The PDK used here is ASAP7 with modified .lib files: the timing, capacitance and power values were changed, while the .lef, .gds and wire RC files are unchanged. All results below are for the modified .lib, and differ from what the original PDK gives.

[src/rtl/popcnt_frame_accum.sv]
// ============================================================================
//  Module      : popcnt_frame_accum
//  Description : Accumulates clamped per-cycle popcounts over fixed-length
//                frames and hands each frame total to a one-deep output buffer.
//  Revision    : 1.0 - initial release
// ============================================================================
`default_nettype none

module popcnt_frame_accum #(
    parameter int          FRAME_LEN = 16,
    parameter int          WIDTH_IN  = 5,
    parameter int          WIDTH_ACC = 9,
    parameter int unsigned THRESH    = 96
) (
    input  logic                 i_clk,
    input  logic                 i_rst_n,
    input  logic                 i_clear,
    input  logic                 i_valid,
    input  logic [WIDTH_IN-1:0]  i_sum,
    output logic                 o_ready,
    output logic                 o_valid,
    input  logic                 i_ready,
    output logic [WIDTH_ACC-1:0] o_total,
    output logic                 o_over,
    output logic                 o_err
);

    localparam int                  c_CW      = $clog2(FRAME_LEN);
    localparam logic [c_CW-1:0]     c_LAST    = c_CW'(FRAME_LEN - 1);
    localparam logic [WIDTH_IN-1:0] c_MAX_IN  = WIDTH_IN'(12);

    logic [WIDTH_ACC-1:0] r_acc;
    logic [c_CW-1:0]      r_cnt;

    logic                 w_accept;
    logic                 w_use;
    logic                 w_last;
    logic                 w_done;
    logic                 w_xfer;
    logic                 w_bad;
    logic [WIDTH_IN-1:0]  w_samp;
    logic [WIDTH_ACC:0]   w_sum;
    logic [WIDTH_ACC-1:0] w_sat;

    // Ready depends only on registered state, so i_ready never reaches o_ready.
    assign w_last   = (r_cnt == c_LAST);
    assign o_ready  = ~(o_valid & w_last);
    assign w_accept = i_valid & o_ready;
    assign w_use    = w_accept & ~i_clear;
    assign w_done   = w_use & w_last;
    assign w_xfer   = o_valid & i_ready;

    assign w_bad    = (i_sum > c_MAX_IN);
    assign w_samp   = w_bad ? c_MAX_IN : i_sum;

    // One extra bit catches the carry; the sum then clips to all-ones.
    assign w_sum    = {1'b0, r_acc} + (WIDTH_ACC + 1)'(w_samp);
    assign w_sat    = w_sum[WIDTH_ACC] ? {WIDTH_ACC{1'b1}} : w_sum[WIDTH_ACC-1:0];

    always_ff @(posedge i_clk or negedge i_rst_n) begin
        if (!i_rst_n) begin
            r_acc   <= '0;
            r_cnt   <= '0;
            o_valid <= 1'b0;
            o_total <= '0;
            o_over  <= 1'b0;
            o_err   <= 1'b0;
        end else begin
            if (i_clear) begin
                r_acc <= '0;
                r_cnt <= '0;
            end else if (w_accept) begin
                if (w_last) begin
                    r_acc <= '0;
                    r_cnt <= '0;
                end else begin
                    r_acc <= w_sat;
                    r_cnt <= r_cnt + c_CW'(1);
                end
            end

            if (w_use && w_bad) begin
                o_err <= 1'b1;
            end

            // A completing frame takes priority over draining the buffer.
            if (w_done) begin
                o_total <= w_sat;
                o_over  <= (32'(w_sat) > THRESH);
                o_valid <= 1'b1;
            end else if (w_xfer) begin
                o_valid <= 1'b0;
            end
        end
    end

endmodule

`default_nettype wire

[config.mk]
export PLATFORM = asap7
export DESIGN_NAME = popcnt_frame_accum
export DESIGN_NICKNAME = d
export VERILOG_FILES = /design/src/rtl/popcnt_frame_accum.sv
export SDC_FILE = /design/constraint.sdc
export NUM_CORES = 1
export LEC_CHECK = 0
export BC_NLDM_LIB_FILES = /design/modified/asap7sc7p5t_AO_RVT_FF_nldm_211120.lib /design/modified/asap7sc7p5t_INVBUF_RVT_FF_nldm_220122.lib /design/modified/asap7sc7p5t_OA_RVT_FF_nldm_211120.lib /design/modified/asap7sc7p5t_SIMPLE_RVT_FF_nldm_211120.lib /design/modified/asap7sc7p5t_SEQ_RVT_FF_nldm_220123.lib
export BUFFER_PORTS_ARGS = -buffer_cell BUFx2_ASAP7_75t_R
export CORE_MARGIN = 1
export CORE_UTILIZATION = 53
export CORNER = BC
export CTS_BUF_LIST = BUFx8_ASAP7_75t_R
export DETAILED_ROUTE_END_ITERATION = 6
export GPL_TIMING_DRIVEN = 0
export PLACE_DENSITY = 0.9
export RECOVER_POWER = 25
export SLEW_MARGIN = 30
export SYNTH_ARGS = -nofsm -noshare
export SYNTH_HDL_FRONTEND = slang
export SYNTH_SLANG_ARGS = --single-unit
[constraint.sdc]
# times in ps, capacitances in fF
create_clock -name i_clk -period 160 [get_ports i_clk]
set_input_delay 16 -clock i_clk [delete_from_list [all_inputs] [get_ports i_clk]]
set_output_delay 16 -clock i_clk [all_outputs]
set_load 5 [all_outputs]
[asap7_excerpts/config.mk]
# From asap7/config.mk (excerpt)
# The design's config.mk overrides what is set with ?=.
export DONT_USE_CELLS          = *x1p*_ASAP7* *xp*_ASAP7*
export DONT_USE_CELLS          += SDF* ICG*
export IO_PLACER_H             ?= M4
export IO_PLACER_V             ?= M5
export PLACE_DENSITY ?= 0.60
export MIN_ROUTING_LAYER       ?= M2
export MIN_CLK_ROUTING_LAYER   ?= M4
export MAX_ROUTING_LAYER       ?= M7
[asap7_excerpts/tech.lef]
# From asap7/lef/asap7_tech_1x_201209.lef (excerpt)
LAYER M2
  TYPE ROUTING ;
  DIRECTION HORIZONTAL ;
  WIDTH 0.018 ;
  PITCH 0.045 0.036 ;
END M2
LAYER M3
  TYPE ROUTING ;
  DIRECTION VERTICAL ;
  PITCH 0.036 ;
  WIDTH 0.018 ;
END M3
LAYER M4
  TYPE ROUTING ;
  DIRECTION HORIZONTAL ;
  PITCH 0.048 ;
  WIDTH 0.024 ;
END M4
LAYER M5
  TYPE ROUTING ;
  DIRECTION VERTICAL ;
  PITCH 0.048 ;
  WIDTH 0.024 ;
END M5
LAYER M6
  TYPE ROUTING ;
  DIRECTION HORIZONTAL ;
  PITCH 0.064 ;
  WIDTH 0.032 ;
END M6
LAYER M7
  TYPE ROUTING ;
  DIRECTION VERTICAL ;
  PITCH 0.064 ;
  WIDTH 0.032 ;
  TYPE ROUTING ;
  DIRECTION VERTICAL ;
END M7
# From asap7/lef/asap7sc7p5t_28_R_1x_220121a.lef (excerpt)
SITE asap7sc7p5t
  CLASS CORE ;
  SIZE 0.054 BY 0.270 ;
END asap7sc7p5t
[asap7_excerpts/setRC.tcl]
# From asap7/setRC.tcl (excerpt)
# kohm/um and fF/um, for estimates until the routed wires are extracted.
set_layer_rc -layer M2 -resistance 4.62311E-02 -capacitance 1.84542E-01
set_layer_rc -layer M3 -resistance 3.63251E-02 -capacitance 1.53955E-01
set_layer_rc -layer M4 -resistance 2.03083E-02 -capacitance 1.89434E-01
set_layer_rc -layer M5 -resistance 1.93005E-02 -capacitance 1.71593E-01
set_layer_rc -layer M6 -resistance 1.18619E-02 -capacitance 1.76146E-01
set_layer_rc -layer M7 -resistance 1.25311E-02 -capacitance 1.47030E-01
set_wire_rc -signal -resistance 3.23151E-02 -capacitance 1.73323E-01
set_wire_rc -clock -resistance 5.13971E-02 -capacitance 1.44549E-01
[asap7_excerpts/modified/cells.lib]
/* Modified .lib (not the original ASAP7 values) */
/* An excerpt, not the whole library; the values are the modified ones that the flow read. It holds,
   for a selection of cell families, the type with the most total area after synthesis (run 1). It
   also covers part of the worst setup path after layout (run 1). Delay tables are given for some
   arcs of that path, cut to the rows and columns near its slews and loads. Of an arc's conditions,
   only those that set its delay on the path are kept. The other tables are samples, cut to their
   first index points. All files have the units and conditions of the first. Everything else is left
   out. */
/* /design/modified/asap7sc7p5t_AO_RVT_FF_nldm_211120.lib (modified) */
library (asap7sc7p5t_AO_RVT_FF_nldm_211120) {
  delay_model : table_lookup;
  capacitive_load_unit (1,ff);
  leakage_power_unit : "1pW";
  time_unit : "1ps";
  voltage_unit : "1V";
  nom_voltage : 0.77;
  lu_table_template (delay_template_7x7_x1) {
    variable_1 : input_net_transition;
    variable_2 : total_output_net_capacitance;
  }
  cell (AO21x1_ASAP7_75t_R) {
    area : 0.08748;
    leakage_power () {
      value : 69.7128;
    }
    pin (Y) {
      direction : output;
      function : "(A1 * A2) + (B)";
      max_capacitance : 46.08;
      timing () {
        related_pin : "B";
        timing_sense : positive_unate;
        timing_type : combinational;
        when : "(!A1 * A2)";
        cell_fall (delay_template_7x7_x1) {
          index_1 ("5, 10");
          index_2 ("1.44, 2.88");
          values ( \
            "9.09952, 11.1095", \
            "9.69126, 11.6953" \
          );
        }
      }
    }
    pin (A1) {
      direction : input;
      capacitance : 0.533207;
    }
    pin (A2) {
      direction : input;
      capacitance : 0.545389;
    }
    pin (B) {
      direction : input;
      capacitance : 0.545638;
    }
  }
}
/* /design/modified/asap7sc7p5t_INVBUF_RVT_FF_nldm_220122.lib (modified) */
library (asap7sc7p5t_INVBUF_RVT_FF_nldm_211120) {
  lu_table_template (delay_template_7x7_x1) {
    variable_1 : input_net_transition;
    variable_2 : total_output_net_capacitance;
  }
  power_lut_template (power_template_7x7_x1) {
    variable_1 : input_transition_time;
    variable_2 : total_output_net_capacitance;
  }
  cell (BUFx2_ASAP7_75t_R) {
    area : 0.0729;
    leakage_power () {
      value : 48.708;
    }
    pin (Y) {
      direction : output;
      function : "A";
      max_capacitance : 92.16;
    }
    pin (A) {
      direction : input;
      capacitance : 0.588583;
    }
  }
  cell (BUFx6f_ASAP7_75t_R) {
    area : 0.1458;
    pin (Y) {
      direction : output;
      function : "A";
      max_capacitance : 184.32;
      timing () {
        related_pin : "A";
        timing_sense : positive_unate;
        timing_type : combinational;
        cell_fall (delay_template_7x7_x1) {
          index_1 ("5, 10, 20");
          index_2 ("5.76, 11.52");
          values ( \
            "7.44408, 8.97887", \
            "8.3911, 9.9372", \
            "10.1274, 11.6452" \
          );
        }
      }
    }
    pin (A) {
      direction : input;
      capacitance : 1.35982;
    }
  }
  cell (INVx1_ASAP7_75t_R) {
    area : 0.04374;
    leakage_power () {
      value : 20.8744;
    }
    pin (Y) {
      direction : output;
      function : "!A";
      max_capacitance : 46.08;
      timing () {
        related_pin : "A";
        timing_sense : negative_unate;
        timing_type : combinational;
        cell_fall (delay_template_7x7_x1) {
          index_1 ("10, 20, 40");
          index_2 ("0.72, 1.44, 2.88");
          values ( \
            "4.25551, 5.71443, 8.18618", \
            "5.35781, 7.31534, 10.3384", \
            "6.73273, 9.37202, 13.4599" \
          );
        }
      }
      internal_power () {
        related_pin : "A";
        rise_power (power_template_7x7_x1) {
          index_1 ("5, 10");
          index_2 ("0.72, 1.44");
          values ( \
            "0.129575, 0.13345", \
            "0.124758, 0.12709" \
          );
        }
      }
    }
    pin (A) {
      direction : input;
      capacitance : 0.587996;
    }
  }
}
/* /design/modified/asap7sc7p5t_OA_RVT_FF_nldm_211120.lib (modified) */
library (asap7sc7p5t_OA_RVT_FF_nldm_211120) {
  lu_table_template (delay_template_7x7_x1) {
    variable_1 : input_net_transition;
    variable_2 : total_output_net_capacitance;
  }
  power_lut_template (power_template_7x7_x1) {
    variable_1 : input_transition_time;
    variable_2 : total_output_net_capacitance;
  }
  cell (OA21x2_ASAP7_75t_R) {
    area : 0.10206;
    leakage_power () {
      value : 63.9322;
    }
    pin (Y) {
      direction : output;
      function : "(A1 * B) + (A2 * B)";
      max_capacitance : 92.16;
      internal_power () {
        related_pin : "B";
        when : "(!A1 * A2)";
        rise_power (power_template_7x7_x1) {
          index_1 ("5, 10, 20");
          index_2 ("1.44, 2.88, 5.76");
          values ( \
            "0.185724, 0.194319, 0.203897", \
            "0.180677, 0.188702, 0.198789", \
            "0.176609, 0.182351, 0.185889" \
          );
        }
      }
    }
    pin (A1) {
      direction : input;
      capacitance : 0.537971;
    }
    pin (A2) {
      direction : input;
      capacitance : 0.564186;
    }
    pin (B) {
      direction : input;
      capacitance : 0.553599;
    }
  }
  cell (OAI22x1_ASAP7_75t_R) {
    area : 0.1458;
    pin (Y) {
      direction : output;
      function : "(!A1 * !A2) + (!B1 * !B2)";
      max_capacitance : 46.08;
      timing () {
        related_pin : "B1";
        timing_sense : negative_unate;
        timing_type : combinational;
        when : "(A1 * A2 * !B2)";
        cell_rise (delay_template_7x7_x1) {
          index_1 ("5, 10, 20");
          index_2 ("0.72, 1.44");
          values ( \
            "5.35673, 6.4595", \
            "6.04986, 7.15859", \
            "7.2475, 8.47553" \
          );
        }
      }
    }
    pin (A1) {
      direction : input;
      capacitance : 1.04195;
    }
    pin (A2) {
      direction : input;
      capacitance : 1.16162;
    }
    pin (B1) {
      direction : input;
      capacitance : 0.960819;
    }
    pin (B2) {
      direction : input;
      capacitance : 1.08686;
    }
  }
}
/* /design/modified/asap7sc7p5t_SIMPLE_RVT_FF_nldm_211120.lib (modified) */
library (asap7sc7p5t_SIMPLE_RVT_FF_nldm_250407) {
  lu_table_template (delay_template_7x7) {
    variable_1 : input_net_transition;
    variable_2 : total_output_net_capacitance;
  }
  cell (AND2x2_ASAP7_75t_R) {
    area : 0.08748;
    pin (Y) {
      direction : output;
      function : "(A * B)";
      max_capacitance : 92.16;
      timing () {
        related_pin : "B";
        timing_sense : positive_unate;
        timing_type : combinational;
        cell_fall (delay_template_7x7) {
          index_1 ("5, 10");
          index_2 ("1.44, 2.88");
          values ( \
            "6.9647, 8.0863", \
            "7.78575, 8.90745" \
          );
        }
      }
    }
    pin (A) {
      direction : input;
      capacitance : 0.503319;
    }
    pin (B) {
      direction : input;
      capacitance : 0.51354;
    }
  }
  cell (AND3x1_ASAP7_75t_R) {
    area : 0.08748;
    cell_leakage_power : 34.1756;
    leakage_power () {
      value : 34.1756;
    }
    pin (Y) {
      direction : output;
      function : "(A * B * C)";
      max_capacitance : 46.08;
    }
    pin (A) {
      direction : input;
      capacitance : 0.581457;
    }
    pin (B) {
      direction : input;
      capacitance : 0.545078;
    }
    pin (C) {
      direction : input;
      capacitance : 0.574421;
    }
  }
  cell (FAx1_ASAP7_75t_R) {
    area : 0.20412;
    cell_leakage_power : 123.615;
    leakage_power () {
      value : 123.615;
    }
    pin (CON) {
      direction : output;
      function : "(!A * !B) + (!A * !CI) + (!B * !CI)";
      max_capacitance : 46.08;
      timing () {
        related_pin : "B";
        timing_sense : negative_unate;
        timing_type : combinational;
        when : "(!A * CI)";
        cell_rise (delay_template_7x7) {
          index_1 ("5, 10, 20");
          index_2 ("1.44, 2.88, 5.76");
          values ( \
            "12.42, 17.3562, 27.0733", \
            "13.3368, 18.3105, 28.0722", \
            "15.2834, 20.2929, 30.1099" \
          );
        }
      }
    }
    pin (SN) {
      direction : output;
      function : "(A * B * !CI) + (A * !B * CI) + (!A * B * CI) + (!A * !B * !CI)";
      max_capacitance : 46.08;
    }
    pin (A) {
      direction : input;
      capacitance : 1.75722;
    }
    pin (B) {
      direction : input;
      capacitance : 1.9281;
    }
    pin (CI) {
      direction : input;
      capacitance : 1.42011;
    }
  }
  cell (NAND2x1_ASAP7_75t_R) {
    area : 0.08748;
    cell_leakage_power : 35.0509;
    leakage_power () {
      value : 35.0509;
    }
    pin (Y) {
      direction : output;
      function : "(!A) + (!B)";
      max_capacitance : 46.08;
      timing () {
        related_pin : "A";
        timing_sense : negative_unate;
        timing_type : combinational;
        cell_rise (delay_template_7x7) {
          index_1 ("5, 10, 20");
          index_2 ("0.72, 1.44");
          values ( \
            "6.51415, 8.19605", \
            "7.89094, 9.58289", \
            "10.3272, 12.3404" \
          );
        }
      }
    }
    pin (A) {
      direction : input;
      capacitance : 1.0574;
    }
    pin (B) {
      direction : input;
      capacitance : 1.05894;
    }
  }
  cell (NOR2x1_ASAP7_75t_R) {
    area : 0.08748;
    cell_leakage_power : 21.5603;
    leakage_power () {
      value : 21.5603;
    }
    pin (Y) {
      direction : output;
      function : "(!A * !B)";
      max_capacitance : 46.08;
      timing () {
        related_pin : "A";
        timing_sense : negative_unate;
        timing_type : combinational;
        cell_rise (delay_template_7x7) {
          index_1 ("5, 10, 20");
          index_2 ("0.72, 1.44");
          values ( \
            "3.43221, 4.3878", \
            "4.04871, 5.0348", \
            "4.84297, 6.01865" \
          );
        }
      }
    }
    pin (A) {
      direction : input;
      capacitance : 0.81708;
    }
    pin (B) {
      direction : input;
      capacitance : 0.828143;
    }
  }
  cell (OR3x1_ASAP7_75t_R) {
    area : 0.08748;
    cell_leakage_power : 50.2366;
    leakage_power () {
      value : 50.2366;
    }
    pin (Y) {
      direction : output;
      function : "(A) + (B) + (C)";
      max_capacitance : 46.08;
    }
    pin (A) {
      direction : input;
      capacitance : 0.47066;
    }
    pin (B) {
      direction : input;
      capacitance : 0.441495;
    }
    pin (C) {
      direction : input;
      capacitance : 0.465313;
    }
  }
  cell (OR4x1_ASAP7_75t_R) {
    area : 0.10206;
    pin (Y) {
      direction : output;
      function : "(A) + (B) + (C) + (D)";
      max_capacitance : 46.08;
      timing () {
        related_pin : "A";
        timing_sense : positive_unate;
        timing_type : combinational;
        cell_fall (delay_template_7x7) {
          index_1 ("10, 20, 40");
          index_2 ("0.72, 1.44");
          values ( \
            "16.1519, 18.1958", \
            "18.0722, 20.1062", \
            "21.5352, 23.6409" \
          );
        }
      }
    }
    pin (A) {
      direction : input;
      capacitance : 0.47299;
    }
    pin (B) {
      direction : input;
      capacitance : 0.441824;
    }
    pin (C) {
      direction : input;
      capacitance : 0.44088;
    }
    pin (D) {
      direction : input;
      capacitance : 0.453919;
    }
  }
  cell (TIEHIx1_ASAP7_75t_R) {
    area : 0.04374;
    cell_leakage_power : 0.467017;
    leakage_power () {
      value : 0.467017;
    }
    pin (H) {
      direction : output;
      function : "1";
    }
  }
  cell (XNOR2x2_ASAP7_75t_R) {
    area : 0.16038;
    cell_leakage_power : 97.25;
    leakage_power () {
      value : 97.25;
    }
    pin (Y) {
      direction : output;
      function : "(A * B) + (!A * !B)";
      max_capacitance : 92.16;
      timing () {
        related_pin : "A";
        timing_sense : non_unate;
        timing_type : combinational;
        cell_rise (delay_template_7x7) {
          index_1 ("5, 10");
          index_2 ("1.44, 2.88");
          values ( \
            "12.4412, 13.8016", \
            "13.1344, 14.4981" \
          );
        }
      }
    }
    pin (A) {
      direction : input;
      capacitance : 0.876614;
    }
    pin (B) {
      direction : input;
      capacitance : 0.821615;
    }
  }
}
/* /design/modified/asap7sc7p5t_SEQ_RVT_FF_nldm_220123.lib (modified) */
library (asap7sc7p5t_SEQ_RVT_FF_nldm_220123) {
  lu_table_template (delay_template_7x7) {
    variable_1 : input_net_transition;
    variable_2 : total_output_net_capacitance;
  }
  power_lut_template (passive_power_template_7x1) {
    variable_1 : input_transition_time;
  }
  cell (DFFASRHQNx1_ASAP7_75t_R) {
    area : 0.37908;
    leakage_power () {
      value : 146.817;
    }
    pin (QN) {
      direction : output;
      function : "IQN";
      max_capacitance : 46.08;
      timing () {
        related_pin : "CLK";
        timing_sense : non_unate;
        timing_type : rising_edge;
        cell_rise (delay_template_7x7) {
          index_1 ("5, 10");
          index_2 ("0.72, 1.44, 2.88");
          values ( \
            "33.9884, 37.2377, 42.601", \
            "35.3823, 38.6409, 44.0067" \
          );
        }
      }
    }
    pin (CLK) {
      direction : input;
      capacitance : 0.472963;
      internal_power () {
        when : "(!D * !RESETN * !SETN * !QN)";
        rise_power (passive_power_template_7x1) {
          index_1 ("5, 10, 20");
          values ( \
            "0.438195, 0.431855, 0.425713" \
          );
        }
      }
    }
    pin (D) {
      direction : input;
      capacitance : 0.586023;
    }
    pin (RESETN) {
      direction : input;
      capacitance : 0.754734;
    }
    pin (SETN) {
      direction : input;
      capacitance : 1.09459;
    }
    ff (IQN,IQNN) {
      clear : "!SETN";
      clocked_on : "CLK";
      next_state : "!D";
      preset : "!RESETN";
    }
  }
}
The following results are with the modified .lib, not the original.
# == Word level (Yosys, flattened, before mapping) ==
# Cells that the tools add are included.
# W data, S select, Z words.
# totals
register_bits,25
latch_bits,0
ram_bits,0
rom_bits,0
input_bits,10
out_inout_bits,13
elab_cells,31
memories,0
# op_classes
n_addsub,2
mul,0
div,0
n_lt_le_gt_ge,2
eq_ne,1
n_shift,0
muxes,10
n_bitwise,7
n_reduce_logical,3
# ops
operator,n
$mux W9,4
$mux W4,3
$add A9 B5 Y10,1
$gt A9 B7 Y1 const B,1
$and A1 B1 Y1,5
$gt A5 B4 Y1 const B,1
$mux W5,1
$add A4 B1 Y4 const B,1
$eq A4 B4 Y1 const B,1
$reduce_bool A2 Y1,2
$mux W1,2
$not A1 Y1,2
$logic_and A1 B1 Y1,1

# == Depth between registers and ports, before layout ==
# Gate-level depths: netlist (run 1).
# logic_depth
word_depth,7
depth_mapped,11
ltp_nobuf,10

# == Worst setup path after synthesis (run 1) ==
# No wires, ideal clock.
# synth_timing
kind,register to register
startpoint,reg r_acc[0]
endpoint,reg o_total[7]
setup_time_ps,13.6
arrival_time_ps,145.8
required_time_ps,146.4
setup_slack_ps,0.6
stages_incl_launch_ff,11
n_path_buf,1
period_less_slack_ps,159.4
cell_sequence,DFFASRHQNx1 INVx1 AND2x2 FAx1 INVx1 OR4x1 OA211x2 BUFx6f NAND2x1 XNOR2x2 AOI22x1
# synth_between
elab_chain_len,2
# synth_rtl
item,line_no,source
"start, declared",32,logic [WIDTH_ACC-1:0] r_acc;
"start signal, assigned",77,r_acc <= w_sat;
$add A9 B5 Y10,57,"assign w_sum = {1'b0, r_acc} + (WIDTH_ACC + 1)'(w_samp);"
$mux W9,58,assign w_sat = w_sum[WIDTH_ACC] ? {WIDTH_ACC{1'b1}} : w_sum[WIDTH_ACC-1:0];
"end signal, assigned",88,o_total <= w_sat;
"end, declared",23,"output logic [WIDTH_ACC-1:0] o_total,"
# No other way between the ends.
# A chain may end at the register's enable or synchronous reset.

# == Worst setup path after layout (run 1) ==
# layout_timing
startpoint,reg r_acc[0]
endpoint,reg r_acc[6]
# layout_between
elab_chain_len,5
# layout_rtl
item,line_no,source
$add A9 B5 Y10,57,
$mux W9,58,
$mux W9,73,if (w_last) begin
$mux W9,72,end else if (w_accept) begin
$mux W9,69,if (i_clear) begin
# No other way between the ends. The select of a mux whose other input is x is not followed.

# == The excerpt's cells in the synthesized netlist (run 1) ==
# synth_cell_usage
cell,n,area_um2
DFFASRHQNx1,25,9.477
INVx1,30,1.312
OA21x2,12,1.225
AO21x1,12,1.050
AND3x1,8,0.700
OR3x1,8,0.700
AND2x2,6,0.525
NOR2x1,6,0.525
XNOR2x2,3,0.481
NAND2x1,5,0.437
FAx1,2,0.408
BUFx2,4,0.292
OAI22x1,2,0.292
BUFx6f,1,0.146
OR4x1,1,0.102
TIEHIx1,1,0.044
types not in the excerpt (16),31,3.660
total,157,21.374

# == Cell delays on the worst setup path of the routed design (run 1) ==
# With extracted wires. A load is pins plus wire; the timer also models wire resistance, so a delay can differ from the table's value at that load.
# layout_path_start
kind,register to register
launch_clk_at_ps,18.9
# layout_path_arcs
cell,pins,edges,input_wire_delay_ps,in_slew_ps,fanout,output_load_fF,arc_delay_ps
DFFASRHQNx1,CLK -> QN,rise -> rise,0.0,7.3,2,1.72,38.9
INVx1,A -> Y,rise -> fall,0.2,18.7,2,1.14,6.3
AND2x2,B -> Y,fall -> fall,0.0,7.5,1,2.01,7.8
FAx1,B -> CON,fall -> rise,0.1,4.5,2,1.54,12.6
INVx1,A -> Y,rise -> fall,0.1,21.4,3,1.71,8.0
OR4x1,A -> Y,fall -> fall,0.1,10.0,1,0.59,15.8
OA211x2,C -> Y,fall -> fall,0.1,6.4,2,2.39,17.3
BUFx6f,A -> Y,fall -> fall,0.2,8.2,5,6.17,7.9
OA211x2,B -> Y,fall -> fall,0.5,5.4,1,0.66,14.2
AO21x1,B -> Y,fall -> fall,0.1,5.4,2,2.40,10.4
OAI22x1,B1 -> Y,fall -> rise,0.3,8.6,1,0.64,5.7
# layout_capture
arrival_time_ps,165.5
required_time_ps,166.6
setup_slack_ps,1.1

The following results are with the modified .lib, not the original.
==> results.yml, run 1 <==
placement:
  io_buffers: 22
  place_congestion: 0.495
  pre_cts_slack_ps: -6.53
  hpwl_um: 287
sta:
  hold_viol: 0
  setup_viol: 0
  period_share_pct: 99.3
  final-max-slew-violation-count: 0
  grt_setup_unrepaired: "true"
  tns_ps: 0
  clock_skew_ps: 1.26
  worst_slew_pin_slew_ps: 47.4
  slew_headroom_pct: 85.2
  fin_ws_ps: 1.07
  fin_crit_ps: 159
  fmax_mhz: 6290
detailed_routing:
  post_drt_wl_per_cell_um: 1.46
  vias: 1535
  routed_via_density: 5.88
  wl_m3_um: 196
  wl_m2_um: 126
  drtAntennaViolNets: 0
  routed_wl_um: 381
  drc_errors: 0
  drt_pass1_iterations: 2
  first_iter_violations: 21
  m4WireLength_um: 46
yosys:
  ys.warnings.count: 1
  yosys.area_share.simple_pct: 17.6
  syn-instance-count: 157
  synthFlopType: "DFFASRHQNx1"
  synth-adder-area-share_pct: 1.91
  synth_seq_area_share_pct: 44.3
  syn_avg_cell_area_um2: 0.136
  synth_top_area_cell: "DFFASRHQNx1"
  netlist_area_um2: 21.4
  yosysUniqueCellTypes: 32
  ys_seq_elements: 25
  synth_xor_area_share_pct: 3.82
  synth_comb_area_leader: "compound AO/OA/AOI/OAI gates"
  synth-async-reset-ratio_pct: 100
  synthTopCellsByArea: "DFFASRHQNx1 (44%), INVx1 (6.1%), OA21x2 (5.7%), AO21x1 (4.9%), AND3x1 (3.3%)"
  synth_compound_area_share_pct: 22.8
  yosysTopAreaCellShare_pct: 44.3
clock_network:
  clock_path_buffers: 2
  path_clk_slew_ps: 8
  cts_sinks: 25
  cts_inserted_buffers: 3
  root_buffer: "BUFx8"
  htree_num_levels: 1
  insertion_delay_ps: 20
  cts_tree: "done"
floorplanning:
  initial_utilization_pct: 54.5
  rows: 23
  die_area_um2: 69.7
  core_area_um2: 39.2
  dieHeight_um: 8.35
  die_x_um: 8.35
  io_pins: 23
power_and_ir_drop:
  leakagePower_nw: 9.89
  vdd_ir_drop_max_uv: 7130
  powerDensity_nw_per_um2: 17500
critical_path:
  endpoint_kind: "flop"
  r2r_cells: 10
  critPathMaxStageDelay_ps: 39
  r2r_slack_ps: 1
  crit_cells: 10
  path_cells: "INVx1 > AND2x2 > FAx1 > INVx1 > OR4x1 > OA211x2 > BUFx6f > OA211x2 > AO21x1 > OAI22x1"
  cp-start-kind: "flop"
  worstPathArrival_ps: 166
  worstPathRequired_ps: 167
  cp_top_family: "compound AO/OA/AOI/OAI gates"
  cp_slowest_cell: "DFFASRHQNx1"
  cp_num_buf_inv: 3
  crit_fanout: 5
  critPathKind: "flop to flop"
finish:
  final_cell_mix: "INVx1 (30), BUFx2 (29), DFFASRHQNx1 (25), TIEHIx1 (25)"
  drive_gt1_share_pct: 34.9
  final_common_cell: "INVx1"
  final_nets: 228
  diodes: 0
  area_growth_pct: 25.1
  n_fill_cell: 217
  post-route-util_pct: 68.2
status:
  run_status: "finished clean"
worst_hold_path:
  hold_depth: 3
  holdCritPathClass: "primary input to flop"
global_route:
  grt_pass1_wl_um: 648
  grt_use_total_pct: 7.41
  grt_pass1_vias: 1527
  grt_max_degree: 26
  overflow: 0
run:
  drv_cap: 0
==> metrics by stage <==
step / power [mW] / cells / instance area [um2] / hold slack (ps)
floorplan: 0.294 / 181 / 22.4 / 0.449
global placement: 0.310 / 249 / 25.4 / 16.6
detailed placement: 0.311 / 249 / 25.4 / 16.6
CTS: 0.469 / 259 / 26.5 / 1.76
global route: 0.481 / 261 / 26.7 / 1.09
finish: 0.468 / 261 / 26.7 / 1.37
==> what timing repair did <==
action / in CTS / in global routing
gates resized for setup: 1 / 1
setup endpoints to repair: 4 / 12
setup buffers: 3 / 2
endpoints found under the hold margin: 26 / 0
gates cloned: 1 / 0
hold buffers: 2 / 0
pin swaps: 2 / 10
==> flip-flops by register name (all words and copies together) (netlist names) <==
register	cells
r_acc	9
o_err	1
o_total	9
o_over	1
r_cnt	4
o_valid	1
==> Yosys cell counts (3+ instances only) <==
library cell	n
AND2x2	6
AND3x1	8
AO21x1	12
AOI21x1	5
BUFx2	4
DFFASRHQNx1	25
INVx1	30
NAND2x1	5
NOR2x1	6
OA211x2	6
OA21x2	12
OR2x2	3
OR3x1	8
XNOR2x2	3
==> area by class of cell <==
| cell class | instances | area [um2] | area share, % |
|---|---|---|---|
| Buffer | 7 | 0.612 | 2.29 |
| Clock buffer | 3 | 0.525 | 1.96 |
| Clock inverter | 1 | 0.0729 | 0.273 |
| Inverter | 31 | 1.39 | 5.18 |
| Multi-Input combinational cell | 93 | 9.97 | 37.3 |
| Sequential cell | 25 | 9.48 | 35.4 |
| Tap cell | 46 | 1.34 | 5.02 |
| Tie cell | 25 | 1.09 | 4.09 |
| Timing Repair Buffer | 30 | 2.26 | 8.45 |
==> routing by layer <==
layer	vias up	global-route usage, %	share of wire [%]
M1	605	-	-
M2	831	14.7	33
M3	88	16.3	51
M4	11	2.48	12
M5	0	2.54	2.9
M6	0	0	0
M7	-	0	0
==> power by group <==
| group | internal, mW | leakage [nW] | switching [mW] | total [mW] |
|---|---|---|---|---|
| clock | 0.0790 | 0.287 | 0.0727 | 0.152 |
| combinational | 0.0461 | 7.50 | 0.0473 | 0.0934 |
| sequential | 0.217 | 2.11 | 0.00558 | 0.223 |
| total | 0.342 | 9.89 | 0.126 | 0.468 |
==> worst min-delay path, stage by stage <==
cell	delay (ps)
BUFx2	6
BUFx2	6
OAI21x1	3
==> worst paths after layout <==
path / start / to
min reg2reg: o_total[8] / o_total[8]
max in group asynchronous: i_rst_n / r_cnt[0]
max reg2reg: r_acc[0] / r_acc[6]
min in group asynchronous: i_rst_n / o_total[1]
min: i_ready / o_valid
max: r_acc[0] / r_acc[6]
==> cell families after synthesis <==
kind of cell	count (synthesis)
buf+inv	38
compound gates	45
other cells	1
xor+xnor	5
simple gates	41
fa+ha+maj	2
flops	25
Power figures use the tool's default switching activity.
==> run 2: changes to the inputs <==
- ABC_AREA: unset -> 1
- CORE_UTILIZATION: 53 -> 54
- MAX_ROUTING_LAYER: unset -> M5
The following results are with the modified .lib, not the original.
==> results.yml, run 2 <==
clock_network:
  insertion_delay_ps: 20
  clock_path_buffers: 2
  htree_num_levels: 1
  cts_tree: "done"
  cts_inserted_buffers: 3
  post_cts_resized: 0
  cts_sinks: 25
  path_clk_slew_ps: 8
  root_buffer: "BUFx8"
yosys:
  ys_seq_elements: 25
  synth_seq_area_share_pct: 38.5
  synth.most_common_cell: "INVx1"
  netlist_area_um2: 24.6
  synthTopCellsByArea: "DFFASRHQNx1 (38%), NOR2x1 (14%), AOI21x1 (7.6%), INVx1 (7.1%), OAI22x1 (4.1%)"
  yosysTopAreaCellShare_pct: 38.5
  yosysUniqueCellTypes: 31
  synth_top_area_cell: "DFFASRHQNx1"
  syn_avg_cell_area_um2: 0.134
  synth-async-reset-ratio_pct: 100
  syn-instance-count: 184
  synth_commonest_cells: "INVx1 (40), NOR2x1 (39), DFFASRHQNx1 (25)"
  synthFlopType: "DFFASRHQNx1"
  ys.warnings.count: 1
critical_path:
  r2r_cells: 12
  endpoint_kind: "flop"
  crit_fanout: 4
  cp-start-kind: "flop"
  worstPathRequired_ps: 166
  r2r_start: "r_acc[0]"
  cp-startpoint: "r_acc[0]"
  worstPathArrival_ps: 159
  critPathKind: "flop to flop"
  r2r_slack_ps: 8
  crit_path_end: "o_over"
  r2r_end: "o_over"
detailed_routing:
  routed_wl_um: 351
  drtAntennaViolNets: 0
  drc_errors: 0
  drt_pass1_iterations: 3
  wl_m2_um: 141
  post_drt_wl_per_cell_um: 1.24
  routed_via_density: 5.46
  wl_m3_um: 171
  m4WireLength_um: 30
  vias: 1546
  first_iter_violations: 22
power_and_ir_drop:
  combPwrFrac_pct: 23.2
  vdd_ir_drop_max_uv: 4200
  power.share.clock_pct: 31.6
  power_frac_seq_pct: 45.2
  swShare_pct: 30.6
  intPower_mw: 0.317
  leakagePower_nw: 9.18
  powerDensity_nw_per_um2: 15600
  p_sw_mw: 0.140
global_route:
  grt_max_degree: 26
  grt_util_m3_pct: 12.0
  overflow: 0
  busiest_layer: "M2"
  grt_pass1_wl_um: 611
  grt_use_total_pct: 7.98
  grt_util_m2_pct: 14.2
  grt_pass1_vias: 1472
  m4_usage_pct: 1.82
floorplanning:
  core_area_um2: 43.4
  initial_utilization_pct: 56.8
  die_area_um2: 76.6
  rows: 24
  io_pins: 23
  die_x_um: 8.75
  dieHeight_um: 8.75
placement:
  hpwl_um: 289
  postPlaceCellArea_um2: 28.7
  io_buffers: 22
  place_congestion: 0.523
finish:
  final_cell_mix: "INVx1 (41), NOR2x1 (39), DFFASRHQNx1 (25), TIEHIx1 (25), BUFx2 (24)"
  n_fill_cell: 217
  final_cell_area_um2: 29.3
  largestRegisters: "o_total x9, r_acc x9, r_cnt x4"
  area_growth_pct: 19.1
  final_common_cell: "INVx1"
  final_nets: 248
  diodes: 0
  drive_gt1_share_pct: 23.8
sta:
  tns_ps: 0
  hold_viol: 0
  grt_setup_unrepaired: "false"
  setup_viol: 0
  clock_skew_ps: 1.43
  slew_headroom_pct: 85.7
  fmax_mhz: 6570
  final-max-slew-violation-count: 0
  period_share_pct: 95.2
  fin_crit_ps: 152
  worst_slew_pin_slew_ps: 45.7
run:
  drv_cap: 0
worst_hold_path:
  holdCritPathClass: "primary input to flop"
status:
  run_status: "finished clean"
==> run 2: cell count changes in the layout (fill, tap and decap cells not counted), sizes merged, moves of 8 or more <==
cell / previous run / this run
AO21: 13 / 5
AOI21: 5 / 16
BUF: 40 / 29
INV: 32 / 44
NOR2: 6 / 45
OA21: 12 / 2
OR3: 8 / 0
==> run 2: power groups by stage <==
| stage | sequential [mW] | combinational, mW | clock, mW |
|---|---|---|---|
| after detailed placement | 0.210 | 0.105 | 0 |
| after global placement | 0.209 | 0.104 | 0 |
| after floorplan | 0.209 | 0.0879 | 0 |
| final | 0.207 | 0.106 | 0.145 |
| after global routing | 0.207 | 0.112 | 0.154 |
| after CTS | 0.207 | 0.106 | 0.147 |
==> run 2: area by class of cell <==
cell class,count,area (um2),share of cell area (%)
Clock inverter,1,0.0437,0.149
Inverter,43,1.95,6.66
Clock buffer,3,0.525,1.79
Multi-Input combinational cell,112,12.7,43.3
Tap cell,48,1.40,4.77
Tie cell,25,1.09,3.73
Sequential cell,25,9.48,32.3
Timing Repair Buffer,23,1.68,5.72
Buffer,3,0.452,1.54
==> run 2: cell families after synthesis <==
family | Yosys count | share of synthesized area (%)
other | 1 | 0.178
flip-flops | 25 | 38.5
adder cells (fa/ha/maj) | 2 | 1.66
XOR/XNOR | 5 | 3.37
AO/OA/AOI/OAI | 40 | 19.7
buffers and inverters | 46 | 9.77
AND/OR/NAND/NOR | 65 | 26.9
==> run 2: stage by stage <==
stage / setup slack [ps] / hold slack, ps / utilization (%) / instances / power [mW]
6_report: 7.75 / 1.84 / 67.6 / 283 / 0.457
3_3_place_gp: 8.46 / 17.3 / 66.1 / 278 / 0.314
3_5_place_dp: 7.52 / 17.3 / 66.1 / 278 / 0.315
4_1_cts: 8.12 / 1.41 / 67.6 / 283 / 0.460
2_1_floorplan: 17.2 / 0.449 / - / 208 / 0.297
5_1_grt: 1.59 / 1.00 / 67.6 / 283 / 0.472
==> run 2: worst max-delay path, stage by stage, from the launching register on <==
cell and delay (ps):
DFFASRHQNx1 39, INVx1 7, AND2x2 8, FAx1 20, FAx1 30, NOR2x1 6
INVx1 5, AOI21x1 4, OAI21x1 3, NOR3x1 5, NOR2x1 4, NOR2x1 4
NOR2x2 3
==> run 2: worst min-delay path by stage <==
stage | startpoint | to | depth (start not counted)
after CTS | i_ready | o_valid | 3
after global routing | i_ready | o_valid | 3
after floorplan | i_rst_n | o_err | 0
after detailed placement | i_rst_n | o_total[7] | 1
after global placement | i_rst_n | o_total[8] | 1
final | i_ready | o_valid | 3
==> run 2: what timing repair did <==
item                                    in CTS  in global routing
hold buffers                                 1                  0
hold endpoints to repair                    25                  0
setup buffers                                0                  0
endpoints found under the setup margin       0                  0
==> run 2: metal layers <==
| metal | vias up | part of all wire (%) |
|---|---|---|
| M2 | 830 | 40 |
| M4 | 12 | 8.5 |
| M5 | 0 | 2.3 |
| M7 | - | 0 |
| M6 | 0 | 0 |
| M3 | 70 | 49 |
| M1 | 634 | - |
==> run 3: changes to the inputs <==
- BUFFER_PORTS_ARGS: -buffer_cell BUFx2_ASAP7_75t_R -> unset
- CORE_UTILIZATION: 54 -> 58
- DONT_BUFFER_PORTS: unset -> 1
The following results are with the modified .lib, not the original.
==> results.yml, run 3 (synthesis results as in run 2) <==
detailed_routing:
  vias: 1473
  m4WireLength_um: 41
  wl_m2_um: 129
  drt_pass1_iterations: 2
  drc_errors: 0
  drtAntennaViolNets: 0
  routed_via_density: 5.56
  first_iter_violations: 17
  routed_wl_um: 369
  post_drt_wl_per_cell_um: 1.39
  wl_m3_um: 187
critical_path:
  critPathMaxStageDelay_ps: 40
  path_common_cell: "NOR2x1"
  critPathKind: "flop to flop"
  r2r_start: "r_acc[0]"
  worstPathArrival_ps: 158
  path_cells: "INVx1 > AND2x2 > FAx1 > BUFx3 > FAx1 > BUFx3 > NOR2x1 > INVx1 > AOI21x1 > OAI21x1 > NOR3x1 > NOR2x1 > NOR2x1 > NOR2x2"
  endpoint_kind: "flop"
  crit_cells: 14
  cp_top_family: "flip-flops"
  cp_slowest_cell: "DFFASRHQNx1"
  crit_fanout: 4
  r2r_cells: 14
  r2r_slack_ps: 9
  cp-start-kind: "flop"
  cp_num_buf_inv: 4
  worstPathRequired_ps: 167
  r2r_end: "o_over"
finish:
  area_growth_pct: 14.3
  final_nets: 232
  final_common_cell: "INVx1"
  largestRegisters: "o_total x9, r_acc x9, r_cnt x4"
  diodes: 0
  final_cell_area_um2: 28.2
  final_cell_mix: "INVx1 (40), NOR2x1 (39), DFFASRHQNx1 (25), TIEHIx1 (25), AOI21x1 (16)"
  drive_gt1_share_pct: 18.7
sta:
  worst_slew_pin_slew_ps: 46.4
  clock_skew_ps: 1.31
  fin_crit_ps: 151
  slew_headroom_pct: 85.5
  period_share_pct: 94.6
  hold_viol: 0
  setup_viol: 0
  grt_setup_unrepaired: "false"
  fmax_mhz: 6610
  final-max-slew-violation-count: 0
  tns_ps: 0
run:
  drv_cap: 0
floorplanning:
  die_area_um2: 72.5
  core_area_um2: 40.2
  rows: 23
  io_pins: 23
  die_x_um: 8.52
  dieHeight_um: 8.52
  initial_utilization_pct: 61.2
placement:
  hpwl_um: 307
  postPlaceCellArea_um2: 27.0
  place_congestion: 0.524
  io_buffers: 0
power_and_ir_drop:
  powerDensity_nw_per_um2: 16500
  leakagePower_nw: 8.65
  vdd_ir_drop_max_uv: 6640
  power_mw: 0.463
global_route:
  grt_pass1_vias: 1519
  grt_max_degree: 26
  overflow: 0
  grt_pass1_wl_um: 645
  grt_use_total_pct: 9.22
clock_network:
  root_buffer: "BUFx8"
  cts_tree: "done"
  insertion_delay_ps: 19
  cts_sinks: 25
  cts_inserted_buffers: 3
  clock_path_buffers: 2
  path_clk_slew_ps: 8
  htree_num_levels: 1
worst_hold_path:
  hold_depth: 3
  holdCritPathClass: "primary input to flop"
  min_to: "o_err"
  hp-start: "i_sum[0]"
status:
  run_status: "finished clean"
-- run 3: how the worst max path moves through the flow --
stage / startpoint / to / slack (ps)
after floorplan: r_acc[0] / o_over / 17
after global placement: r_acc[0] / o_over / 11
after detailed placement: r_acc[0] / o_over / 7
after CTS: r_acc[0] / o_over / 4
after global routing: r_acc[0] / o_over / 5
final: r_acc[0] / o_over / 9
-- run 3: final cells by class --
cell class	count	area (um2)
buffer	3	0.452
clock buffer	3	0.525
clock inverter	1	0.0729
fill	211	12.1
inverter	43	1.95
multi-input combinational	112	12.7
sequential	25	9.48
tap	46	1.34
tie	25	1.09
timing repair buffer	7	0.539
-- run 3: worst register-to-register path, stage by stage, from the launching register on --
cell and delay, ps:
DFFASRHQNx1 40, INVx1 8, AND2x2 8, FAx1 11, BUFx3 10, FAx1 22
BUFx3 9, NOR2x1 4, INVx1 4, AOI21x1 4, OAI21x1 3, NOR3x1 5
NOR2x1 4, NOR2x1 4, NOR2x2 3
-- run 3: per-stage QoR --
step                cells  hold slack [ps]  utilization [%]  setup WS (ps)
global route          265           0.0672             70.0           4.74
detailed placement    254            0.888             67.1           6.65
global placement      254            0.960             67.1           11.1
CTS                   263           0.0147             69.5           4.43
finish                265            0.234             70.0           8.69
floorplan             208            0.449                -           17.2
-- run 3: power by group --
part	switching (mW)	internal, mW	total (mW)
logic	0.0618	0.0431	0.105
clock network	0.0727	0.0790	0.152
registers	0.00940	0.197	0.207
-- run 3: what timing repair did --
action	CTS	global route
resized for setup	0	0
endpoints found under the hold margin	31	0
setup buffers	0	2
setup endpoints to repair	0	1
hold buffers	5	0
-- run 3: layer usage --
layer | part of all wire, % | up-vias | track usage [%]
M6 | 0 | 0 | -
M5 | 2.7 | 0 | 2.00
M7 | 0 | - | -
M3 | 51 | 71 | 15.1
M4 | 11 | 11 | 2.20
M2 | 35 | 789 | 15.0
M1 | - | 602 | -
